--- src/rtl/seq_frame_tx_if.sv ---
// seq_frame_tx_if: producer handshake plus serial output bundle for seq_frame_tx
interface seq_frame_tx_if #(
  parameter int DATA_W = 8
);
  logic [DATA_W-1:0] data_in;
  logic valid;
  logic ready;
  logic x;
  logic busy;
  logic done;
  modport master (output data_in, valid, input ready, x, busy, done);
  modport slave (input data_in, valid, output ready, x, busy, done);
endinterface

--- src/rtl/seq_frame_tx.sv ---
// seq_frame_tx: serial framer emitting sync 1011, MSB-first payload, optional even parity, zero gap
module seq_frame_tx #(
  parameter int DATA_W = 8,
  parameter bit PARITY_EN = 1'b1,
  parameter int GAP_BITS = 2
) (
  input logic clk,
  input logic reset,
  seq_frame_tx_if.slave bus
);
  localparam int M1 = DATA_W > 4 ? DATA_W : 4;
  localparam int CMAX = GAP_BITS > M1 ? GAP_BITS : M1;
  localparam int CW = $clog2(CMAX);
  localparam logic [3:0] SYNC_PAT = 4'b1011;
  typedef enum logic [2:0] {IDLE, SYNC, DATA, PAR, GAP} state_t;
  state_t state_q, state_d;
  logic [CW-1:0] cnt_q, cnt_d;
  logic [DATA_W-1:0] sh_q, sh_d;
  logic par_q, par_d, x_q, x_d, done_q, done_d;
  assign bus.ready = (state_q == IDLE) && !reset;
  assign bus.busy = state_q != IDLE;
  assign bus.x = x_q;
  assign bus.done = done_q;
  // state_q/cn_q name the bit currently on x; next values pick the following bit
  always_comb begin
    state_d = state_q;
    cnt_d = cnt_q + 1'b1;
    sh_d = sh_q;
    par_d = par_q;
    done_d = 1'b0;
    case (state_q)
      IDLE: begin
        cnt_d = '0;
        if (bus.valid && bus.ready) begin
          state_d = SYNC;
          sh_d = bus.data_in;
          par_d = ^bus.data_in;
        end
      end
      SYNC: if (cnt_q == CW'(3)) begin
        state_d = DATA;
        cnt_d = '0;
      end
      DATA: if (cnt_q == CW'(DATA_W - 1)) begin
        if (PARITY_EN) state_d = PAR;
        else state_d = GAP;
        cnt_d = '0;
      end
      PAR: begin
        state_d = GAP;
        cnt_d = '0;
      end
      GAP: if (cnt_q == CW'(GAP_BITS - 1)) begin
        state_d = IDLE;
        cnt_d = '0;
        done_d = 1'b1;
      end
      default: begin
        state_d = IDLE;
        cnt_d = '0;
      end
    endcase
    if (state_d == DATA) sh_d = sh_q << 1;
    x_d = state_d == SYNC ? SYNC_PAT[~cnt_d[1:0]] :
          state_d == DATA ? sh_q[DATA_W-1] :
          state_d == PAR ? par_q : 1'b0;
  end
  always_ff @(posedge clk) begin
    if (reset) begin
      state_q <= IDLE;
      cnt_q <= '0;
      sh_q <= '0;
      par_q <= 1'b0;
      x_q <= 1'b0;
      done_q <= 1'b0;
    end else begin
      state_q <= state_d;
      cnt_q <= cnt_d;
      sh_q <= sh_d;
      par_q <= par_d;
      x_q <= x_d;
      done_q <= done_d;
    end
  end
endmodule
--- src/flat_wrapper.sv ---
// flat-port wrapper written by rule: the top's interface ports become plain ports
module seq_frame_tx_flat 
#(
  parameter int DATA_W = 8,
  parameter bit PARITY_EN = 1'b1,
  parameter int GAP_BITS = 2
)
  (clk, reset, bus_data_in, bus_valid, bus_ready, bus_x, bus_busy, bus_done);
  seq_frame_tx_if #(.DATA_W(DATA_W)) bus_i ();
  input logic clk;
  input logic reset;
  input wire logic [$bits(bus_i.data_in)-1:0] bus_data_in;
  input wire logic [$bits(bus_i.valid)-1:0] bus_valid;
  output wire logic [$bits(bus_i.ready)-1:0] bus_ready;
  output wire logic [$bits(bus_i.x)-1:0] bus_x;
  output wire logic [$bits(bus_i.busy)-1:0] bus_busy;
  output wire logic [$bits(bus_i.done)-1:0] bus_done;
  assign bus_i.data_in = bus_data_in;
  assign bus_i.valid = bus_valid;
  assign bus_ready = bus_i.ready;
  assign bus_x = bus_i.x;
  assign bus_busy = bus_i.busy;
  assign bus_done = bus_i.done;
  seq_frame_tx #(.DATA_W(DATA_W), .PARITY_EN(PARITY_EN), .GAP_BITS(GAP_BITS)) u_core (.clk(clk), .reset(reset), .bus(bus_i));
endmodule
--- config.mk ---
export PLATFORM = ihp-sg13g2
export DESIGN_NAME = seq_frame_tx_flat
export DESIGN_NICKNAME = d
export VERILOG_FILES = /design/src/rtl/seq_frame_tx_if.sv /design/src/rtl/seq_frame_tx.sv /design/src/flat_wrapper.sv
export SDC_FILE = /design/constraint.sdc
export NUM_CORES = 1
export LEC_CHECK = 0
export ABC_AREA = 0
export BUFFER_PORTS_ARGS = -buffer_cell sg13g2_buf_4
export CORE_MARGIN = 22
export CORE_UTILIZATION = 45
export CTS_CLUSTER_SIZE = 8
export DETAILED_ROUTE_END_ITERATION = 12
export PLACE_DENSITY = 0.69
export SLEW_MARGIN = 20
export SYNTH_ARGS = -nofsm -noshare
export SYNTH_HDL_FRONTEND = slang
export SYNTH_SLANG_ARGS = --single-unit
--- constraint.sdc ---
create_clock -name clk -period 1 [get_ports clk]
set_input_delay 0.25 -clock clk [delete_from_list [all_inputs] [get_ports clk]]
set_output_delay 0.25 -clock clk [all_outputs]
set_load 0.01 [all_outputs]
==> impl_metrics.json, run 1 <==
{
  "run_status": "finished clean",
  "cellLeakagePower_nw": 108,
  "yosysWarnings": 1,
  "synthFlopType": "sg13g2_dfrbpq_1",
  "floorplan.initialDensity_pct": 46.7,
  "root_buffer": "sg13g2_buf_2",
  "detailroute.wirelength.metal3_um": 1390,
  "crit_slowest_cell": "sg13g2_dfrbpq_2",
  "tap_cells": 0,
  "cell_count_of_the_worst_hold_path": 3,
  "grt_first_pass_wirelength_um": 5310,
  "io_pins": 15,
  "cp_data_arrival_time_ns": 0.75,
  "reg2reg_setup_slack_ns": 0.04,
  "min_period_over_period_pct": 99.9,
  "fin_cells": 159,
  "synth_cell_type_count": 25,
  "area_delta_synth_final_pct": 29.0,
  "drt_first_pass_iters": 4,
  "crit_chain": "nor4_2 > buf_2 > buf_8",
  "die_width_um": 107,
  "grt_start_max_net_pins": 9,
  "worstPathRequired_ns": 0.75,
  "route.layer.metal2.wl_um": 1720,
  "first_iter_violations": 95,
  "setup.worst_path.end_class": "output port",
  "worstSetupPathType": "flop to output port",
  "final_nets": 169,
  "cell_depth_of_the_worst_setup_path": 3,
  "critPathCapture": "bus_ready",
  "core_area_um2": 3770,
  "worst_reg2reg_startpoint": "u_core.state_q[0]",
  "cp_top_family": "flip-flops",
  "relative_slew_slack_pct": 94.2,
  "grt_pass1_vias": 875,
  "hold_class": "input pin to flop",
  "routed_wl_um": 3220,
  "setup_viol": 0,
  "detail_route.drc_violations": 0,
  "cp.buffers_inverters": 2,
  "syn-cell-area_um2": 1760,
  "netlist_top_cells_area": "sg13g2_dfrbpq_1, sg13g2_xnor2_1, sg13g2_a21oi_1, sg13g2_a22oi_1, sg13g2_nand3_1",
  "port_buffers": 14,
  "yosys_register_bits": 17,
  "fp.dieArea_um2": 11400,
  "worst_path_largest_cell_delay_ns": 0.21,
  "clock.fmax_ghz": 1.00,
  "route.metal4.wl_um": 102,
  "critical_path.startpoint": "u_core.state_q[0]",
  "dp_slack_ns": -0.0285,
  "cts-buffers-inserted": 5,
  "vias_per_cell": 5.57,
  "detailedPlacementHpwl_um": 2430,
  "max_fanout_violation_count": 0,
  "finalCriticalPeriod_ns": 0.999,
  "worst_r2r_path_depth": 7,
  "tritoncts_clock_tree": "built",
  "peak_vdd_ir_mv": 3.63,
  "dpl.cell_count": 146,
  "pwr_density_cell_nw_per_um2": 617,
  "placement.cell_area_um2": 2140,
  "yosysSeqAreaShare_pct": 47.3,
  "routed-via-count": 885,
  "final-hold-violation-count": 0,
  "gp_routability_congestion": 0.492,
  "synth_area_leader": "sg13g2_dfrbpq_1",
  "route.top_layer_used": "Metal4",
  "clk-insertion-delay-late_ns": 0.20,
  "critical_path.reg2reg.endpoint": "u_core.sh_q[3]",
  "antennaDiodeCount": 0,
  "crit_path_max_fo": 3,
  "globalRouteOverflowTotal": 0,
  "most_common_cell_in_the_synthesized_netlist": "sg13g2_dfrbpq_1",
  "finalWorstSetupSlack_ns": 0.000950,
  "h-tree-depth": 2,
  "fin_skew_ns": 0.00833,
  "synthDominantCellAreaShare_pct": 47.3,
  "synth.top_cells.by_count": "sg13g2_dfrbpq_1, sg13g2_a21oi_1, sg13g2_a22oi_1, sg13g2_nand3_1, sg13g2_xnor2_1",
  "antenna_found_initial": 0,
  "synthesis.instances": 106,
  "finalSetupTns_ns": 0,
  "maxCapViolCount": 0,
  "rsz0062_at_grt": "yes",
  "clockBufferDepth": 2,
  "num_rows": 16,
  "finalMaxSlewViolations": 0,
  "clk_transition_reported_paths_ns": 0.06,
  "synthesized_area_per_cell_um2": 16.6,
  "gr-usage-all-layers_pct": 4.48,
  "fin_area_um2": 2270,
  "crit_path_start_kind": "flop",
  "drive_above_1_share_pct": 23.3,
  "ant_nets": 0,
  "die-height_um": 107,
  "wl_per_cell_um": 20.2,
  "timing_worst_slew_pin_value_ns": 0.147,
  "cts_num_sinks": 17
}
## layer usage
layer   vias up  track usage [%]
Metal5        -                0
Metal4        0                0
Metal3       25             6.92
Metal2      382             11.6
Metal1      478                -
## worst register-to-register path: cells and delay by family, from the launching register on
| kind | cells | stage delay, ns |
|---|---|---|
| AO/OA/AOI/OAI | 3 | 0.25 |
| AND/OR/NAND/NOR | 2 | 0.19 |
| flip-flops | 1 | 0.21 |
| buffers and inverters | 2 | 0.18 |
## logic make-up after synthesis
family	after synthesis	share of synthesized area (%)
AOI/OAI and AO/OA	29	16.8
xor gates and xnor gates	8	6.59
buffers and inverters	9	6.59
DFF	17	47.3
other	1	0.412
and+or+nand+nor	42	22.4
## flip-flops by register name (all words and copies together), names as in the netlist
signal           flops
u_core.bus.done      1
u_core.sh_q          8
u_core.bus.x         1
u_core.cnt_q         3
u_core.par_q         1
u_core.state_q       3
## placed cells by master, fill, tap and decap left out
cell type        count
sg13g2_a21oi_1      11
sg13g2_buf_2         9
sg13g2_and2_1        1
sg13g2_dfrbpq_2      4
sg13g2_tiehi        17
sg13g2_buf_4        14
sg13g2_dfrbpq_1     13
sg13g2_nand2b_1      5
sg13g2_and2_2        1
sg13g2_and3_1        1
sg13g2_o21ai_1       4
sg13g2_nor2b_1       5
sg13g2_xnor2_1       8
sg13g2_nand3_1       8
sg13g2_nand3b_1      3
sg13g2_a21oi_2       2
sg13g2_a21o_2        2
sg13g2_inv_1         5
sg13g2_nor4_1        2
sg13g2_buf_1        15
sg13g2_nand2_1       5
sg13g2_nor3_1        2
sg13g2_buf_8         3
sg13g2_nor4_2        1
sg13g2_a22oi_1      10
sg13g2_nand4_1       1
sg13g2_nor2_1        6
sg13g2_nor2b_2       1
## how the worst min path moves through the flow
| stage | startpoint | endpoint |
|---|---|---|
| 6_report | bus_data_in[0] | u_core.sh_q[0] |
| 5_1_grt | bus_data_in[0] | u_core.sh_q[0] |
| 4_1_cts | bus_data_in[0] | u_core.sh_q[0] |
| 3_5_place_dp | u_core.sh_q[2] | u_core.sh_q[2] |
| 3_3_place_gp | u_core.sh_q[5] | u_core.sh_q[5] |
| 2_1_floorplan | u_core.par_q | u_core.par_q |
## metrics by stage
step	util [%]	power [mW]	hold WS, ns
final	60.2	1.40	0.222
after global routing	60.2	1.46	0.203
after CTS	59.1	1.41	0.212
after detailed placement	56.7	1.13	0.299
after global placement	56.7	1.13	0.294
after floorplan	-	1.08	0.273
## where the power goes
part	switching (mW)	internal [mW]	total, mW
clock network	0.165	0.108	0.273
logic	0.0739	0.0895	0.163
registers	0.0118	0.955	0.967
total	0.250	1.15	1.40
## area by class of cell
class | instances | area (µm²)
multi-input cells | 79 | 818
flip-flops and latches | 17 | 840
repair buffers | 36 | 419
tie cells | 17 | 123
clock buffers | 5 | 45.4
fillers | 198 | 1500
clock inverters | 3 | 16.3
inverters | 2 | 10.9
## timing repair
item / CTS / global route
hold buffers: 0 / 0
gates resized for setup: 5 / 8
pin swaps: 1 / 9
cloned: 0 / 0
setup endpoints to repair: 4 / 12
setup buffers: 3 / 2
endpoints found under the hold margin: 0 / 0
(Power assumes the default switching activity.)
==> run 2, diff against run 1 <==
Settings changed: PLACE_DENSITY 0.69 to 0.66.
Clock period 1 ns to 1.17 ns, I/O delays scaled along.
==> run 2 against run 1 <==
  * Register-to-register slack better by 0.08 ns
  * Non-clock buffer count down 13
  * First-iteration DRC count fell by 29%
  * Cell count shrank 8.2%
  * Combinational power fell by 23%
  * Cell area fell by 6.3%
  * Count of clock-buffer cells in the layout is the same
  * Die area did not move
  * Critical path depth shrank 1
  * Sequential share of layout area is 2.1 points higher
  * Critical path type unchanged
  * Highest routed layer unchanged
==> impl_metrics.json, run 2 (synthesis gave the netlist of run 1 again) <==
{
  "cts-buffers-inserted": 5,
  "routed_wl_um": 3000,
  "cp_data_arrival_time_ns": 0.76,
  "finalSetupTns_ns": 0,
  "maxCapViolCount": 0,
  "post_cts.repair.setup_buffers": 0,
  "tap_cells": 0,
  "crit_slowest_cell": "sg13g2_dfrbpq_1",
  "die-height_um": 107,
  "h-tree-depth": 2,
  "hold_class": "input pin to flop",
  "cellLeakagePower_nw": 113,
  "num_rows": 16,
  "detailedPlacementHpwl_um": 2360,
  "cp.buffers_inverters": 1,
  "tritoncts_clock_tree": "built",
  "die_width_um": 107,
  "crit_path_start_kind": "flop",
  "clk-insertion-delay-late_ns": 0.19,
  "fin_skew_ns": 0.0126,
  "cp_top_family": "flip-flops",
  "grt_first_pass_wirelength_um": 5150,
  "wl_per_cell_um": 20.5,
  "rsz0062_at_grt": "no",
  "setup.worst_path.end_class": "output port",
  "mostFrequentLayoutCells": "sg13g2_dfrbpq_1, sg13g2_tiehi, sg13g2_buf_4, sg13g2_a21oi_1, sg13g2_a22oi_1",
  "largest_register": "u_core.sh_q",
  "worst_path_largest_cell_delay_ns": 0.23,
  "crit_path_max_fo": 4,
  "detail_route.drc_violations": 0,
  "peak_vdd_ir_mv": 3.16,
  "pwr_density_cell_nw_per_um2": 554,
  "timing_worst_slew_pin_value_ns": 0.163,
  "postCtsHoldBufs": 0,
  "cts_resized": 0,
  "grt_pass1_vias": 849,
  "drive_above_1_share_pct": 17.8,
  "gp_routability_congestion": 0.501,
  "antenna_found_initial": 0,
  "layout_top_registers": "u_core.sh_q x8, u_core.cnt_q x3, u_core.state_q x3",
  "min_period_over_period_pct": 90.1,
  "final-hold-violation-count": 0,
  "area_delta_synth_final_pct": 20.9,
  "ant_nets": 0,
  "clockBufferDepth": 2,
  "gr-usage-all-layers_pct": 4.33,
  "root_buffer": "sg13g2_buf_2",
  "first_iter_violations": 67,
  "drt_first_pass_iters": 4,
  "port_buffers": 14,
  "floorplan.initialDensity_pct": 46.7,
  "core_area_um2": 3770,
  "fp.dieArea_um2": 11400,
  "worstPathRequired_ns": 0.88,
  "largest_reg_flops": 8,
  "globalRouteOverflowTotal": 0,
  "clk_transition_reported_paths_ns": 0.06,
  "grt_start_max_net_pins": 9,
  "relative_slew_slack_pct": 93.5,
  "dpl.cell_count": 138,
  "antennaDiodeCount": 0,
  "run_status": "finished clean",
  "worstSetupPathType": "flop to output port",
  "vias_per_cell": 5.78,
  "setup_viol": 0,
  "clock.fmax_ghz": 0.949,
  "max_fanout_violation_count": 0,
  "crit_chain": "nor4_2 > buf_4",
  "total_power_mw": 1.18,
  "finalMaxSlewViolations": 0,
  "io_pins": 15,
  "fin_cells": 146,
  "routed-via-count": 844,
  "finalCriticalPeriod_ns": 1.05,
  "final_nets": 156,
  "cts_num_sinks": 17
}
## run 2: through the flow
| step | utilization (%) | instance area, µm² | worst slack (ns) | hold WS (ns) |
|---|---|---|---|---|
| final | 56.4 | 2130 | 0.116 | 0.274 |
| after CTS | 56.4 | 2130 | 0.0864 | 0.272 |
| after global placement | 54.8 | 2070 | 0.109 | 0.299 |
| after floorplan | - | 1880 | 0.0707 | 0.273 |
| after global routing | 56.4 | 2130 | 0.0263 | 0.254 |
| after detailed placement | 54.8 | 2070 | 0.0766 | 0.301 |
## run 2: layout make-up
| type | instances | area (µm²) |
|---|---|---|
| Clock buffer | 5 | 45.4 |
| Clock inverter | 3 | 16.3 |
| Fill cell | 213 | 1640 |
| Inverter | 2 | 10.9 |
| Multi-Input combinational cell | 79 | 806 |
| Sequential cell | 17 | 833 |
| Tie cell | 17 | 123 |
| Timing Repair Buffer | 23 | 296 |
## run 2: per-layer routing
layer,GRT usage (%),vias up,routed length [µm]
Metal5,0,-,0
Metal4,0,0,99
Metal2,11.5,380,1560
Metal3,6.56,17,1330
Metal1,-,447,-
## run 2: final timing paths
check,start,to,slack [ns],cells past startpoint
max,u_core.state_q[0],bus_ready,0.12,2
min,bus_data_in[0],u_core.sh_q[0],0.27,3
max reg2reg,u_core.state_q[1],u_core.sh_q[6],0.12,6
min reg2reg,u_core.sh_q[5],u_core.sh_q[5],0.31,2
## run 2: where the power goes
part	total, mW	switching (mW)	internal [mW]
sequential	0.826	0.0107	0.815
combinational	0.125	0.0590	0.0657
clock	0.230	0.138	0.0927
total	1.18	0.207	0.973
## run 2: worst reg2reg max path: cells and delay by family (launching register included)
family	cells	stage delay, ns
AO/OA/AOI/OAI	3	0.24
buffers and inverters	1	0.13
flip-flops	1	0.26
AND/OR/NAND/NOR	2	0.30
==> run 3, diff against run 2 <==
Settings changed: CELL_PAD_IN_SITES_DETAIL_PLACEMENT from default to 0, CELL_PAD_IN_SITES_GLOBAL_PLACEMENT from default to 2, CORE_UTILIZATION 45 to 40, PLACE_DENSITY 0.66 to default, PLACE_DENSITY_LB_ADDON from default to 0.1.
==> run 3 against run 2 <==
  * Critical path depth rose by 1
  * Sequential power barely moved
  * Cell area rose by 1.4%
  * Combinational power barely moved
  * Sequential cell count did not move
  * Maximum frequency fell by 2.5%
  * Global-route usage fell by 0.26 points
  * Clock skew fell by 0.0057 ns
  * Cell count rose by 2.1%
  * Highest routed layer unchanged
==> impl_metrics.json, run 3 (synthesis gave the netlist of run 1 again) <==
{
  "layout.cells.most_common": "sg13g2_tiehi",
  "placement.cell_area_um2": 2100,
  "globalRouteOverflowTotal": 0,
  "floorplan.initialDensity_pct": 41.4,
  "detailroute.wirelength.metal3_um": 1400,
  "rsz0062_at_grt": "no",
  "pwr_density_cell_nw_per_um2": 552,
  "finalWorstSetupSlack_ns": 0.0885,
  "clock.fmax_ghz": 0.925,
  "cell_depth_of_the_worst_setup_path": 3,
  "finalCoreUtilization_pct": 50.7,
  "hold_class": "input pin to flop",
  "maxCapViolCount": 0,
  "power.switching_fraction_pct": 18.2,
  "fp.dieArea_um2": 12200,
  "crit_path_max_fo": 4,
  "clk-insertion-delay-late_ns": 0.20,
  "antenna_found_initial": 0,
  "comb_power_share_pct": 10.7,
  "route.metal4.wl_um": 42,
  "relative_slew_slack_pct": 93.5,
  "crit_slowest_cell": "sg13g2_dfrbpq_1",
  "peak_vdd_ir_mv": 2.68,
  "fin_skew_ns": 0.00687,
  "worst_reg2reg_startpoint": "u_core.cnt_q[2]",
  "wl_per_cell_um": 21.8,
  "setup.worst_path.end_class": "output port",
  "worst_r2r_path_depth": 5,
  "antennaDiodeCount": 0,
  "routed-via-count": 847,
  "critical_path.startpoint": "u_core.state_q[0]",
  "sequentialPowerShare_pct": 69.3,
  "largest_reg_flops": 8,
  "dp_slack_ns": 0.0981,
  "critical_path.reg2reg.endpoint": "u_core.sh_q[1]",
  "detail_route.drc_violations": 0,
  "finalCriticalPeriod_ns": 1.08,
  "layout_top_registers": "u_core.sh_q x8, u_core.cnt_q x3, u_core.state_q x3",
  "clk_transition_reported_paths_ns": 0.06,
  "drt_first_pass_iters": 4,
  "total_switching_power_mw": 0.217,
  "first_iter_violations": 35,
  "cts-buffers-inserted": 5,
  "dpl.cell_count": 141,
  "tap_cells": 0,
  "fin_cells": 149,
  "grt_start_max_net_pins": 9,
  "reg2reg_setup_slack_ns": 0.14,
  "worstSetupPathType": "flop to output port",
  "gp_routability_congestion": 0.494,
  "final-hold-violation-count": 0,
  "vias_per_cell": 5.68,
  "grt_first_pass_wirelength_um": 5280,
  "area_delta_synth_final_pct": 22.6,
  "final_nets": 159,
  "route.top_layer_used": "Metal4",
  "total_power_mw": 1.19,
  "critPathCapture": "bus_ready",
  "ant_nets": 0,
  "gr-usage-all-layers_pct": 4.07,
  "worst_path_largest_cell_delay_ns": 0.22,
  "cellLeakagePower_nw": 140,
  "crit_chain": "nor4_2 > buf_1 > buf_4",
  "tritoncts_clock_tree": "built",
  "cp_top_family": "flip-flops",
  "cp_data_arrival_time_ns": 0.79,
  "die-height_um": 110,
  "final.hold.worst_slack_ns": 0.235,
  "internal-power_mw": 0.974,
  "num_rows": 17,
  "io_pins": 15,
  "min_period_over_period_pct": 92.4,
  "cts_num_sinks": 17,
  "root_buffer": "sg13g2_buf_2",
  "grt_pass1_vias": 875,
  "cp.buffers_inverters": 2,
  "p_clk_share_pct": 20.0,
  "h-tree-depth": 2,
  "route.layer.metal2.wl_um": 1810,
  "post_cts.repair.setup_buffers": 0,
  "detailedPlacementHpwl_um": 2550,
  "clockBufferDepth": 2,
  "max_fanout_violation_count": 0,
  "setup_viol": 0,
  "run_status": "finished clean",
  "fin_area_um2": 2160,
  "die_width_um": 110,
  "finalSetupTns_ns": 0,
  "crit_path_start_kind": "flop",
  "core_area_um2": 4260,
  "finalMaxSlewViolations": 0,
  "worstPathRequired_ns": 0.88,
  "port_buffers": 14,
  "routed_wl_um": 3250,
  "drive_above_1_share_pct": 16.8,
  "largest_register": "u_core.sh_q",
  "timing_worst_slew_pin_value_ns": 0.163,
  "mostFrequentLayoutCells": "sg13g2_tiehi, sg13g2_dfrbpq_1, sg13g2_buf_4, sg13g2_a21oi_1"
}
[run 3: timing repair]
action / in CTS / in global routing
hold buffers: 0 / 0
endpoints found under the setup margin: 0 / 1
hold endpoints to repair: 0 / 0
gates resized for setup: 0 / 1
[run 3: worst min path at each step]
stage,startpoint,endpoint,slack [ns],depth (start not counted)
2_1_floorplan,u_core.par_q,u_core.par_q,0.27,2
3_3_place_gp,u_core.sh_q[7],u_core.sh_q[7],0.29,2
3_5_place_dp,u_core.sh_q[7],u_core.sh_q[7],0.30,2
4_1_cts,reset,u_core.state_q[0],0.23,2
5_1_grt,reset,u_core.state_q[0],0.21,2
6_report,reset,u_core.state_q[0],0.23,2
[run 3: final cells by class]
| type | instances | area (µm²) |
|---|---|---|
| Fill cell | 257 | 2100 |
| Sequential cell | 17 | 835 |
| Multi-Input combinational cell | 79 | 806 |
| Timing Repair Buffer | 26 | 323 |
| Tie cell | 17 | 123 |
| Clock buffer | 5 | 45.4 |
| Clock inverter | 3 | 16.3 |
| Inverter | 2 | 10.9 |
[run 3: power by group through the flow]
stage	clock [mW]	combinational, mW	sequential [mW]
2_1_floorplan	0	0.0855	0.835
3_3_place_gp	0	0.127	0.839
3_5_place_dp	0	0.127	0.839
4_1_cts	0.252	0.128	0.824
5_1_grt	0.277	0.140	0.825
6_report	0.238	0.127	0.825
[run 3: metal layers]
layer	GRT usage (%)	up-vias
Metal5	0	-
Metal4	0	0
Metal3	6.17	10
Metal2	10.7	382
Metal1	-	455
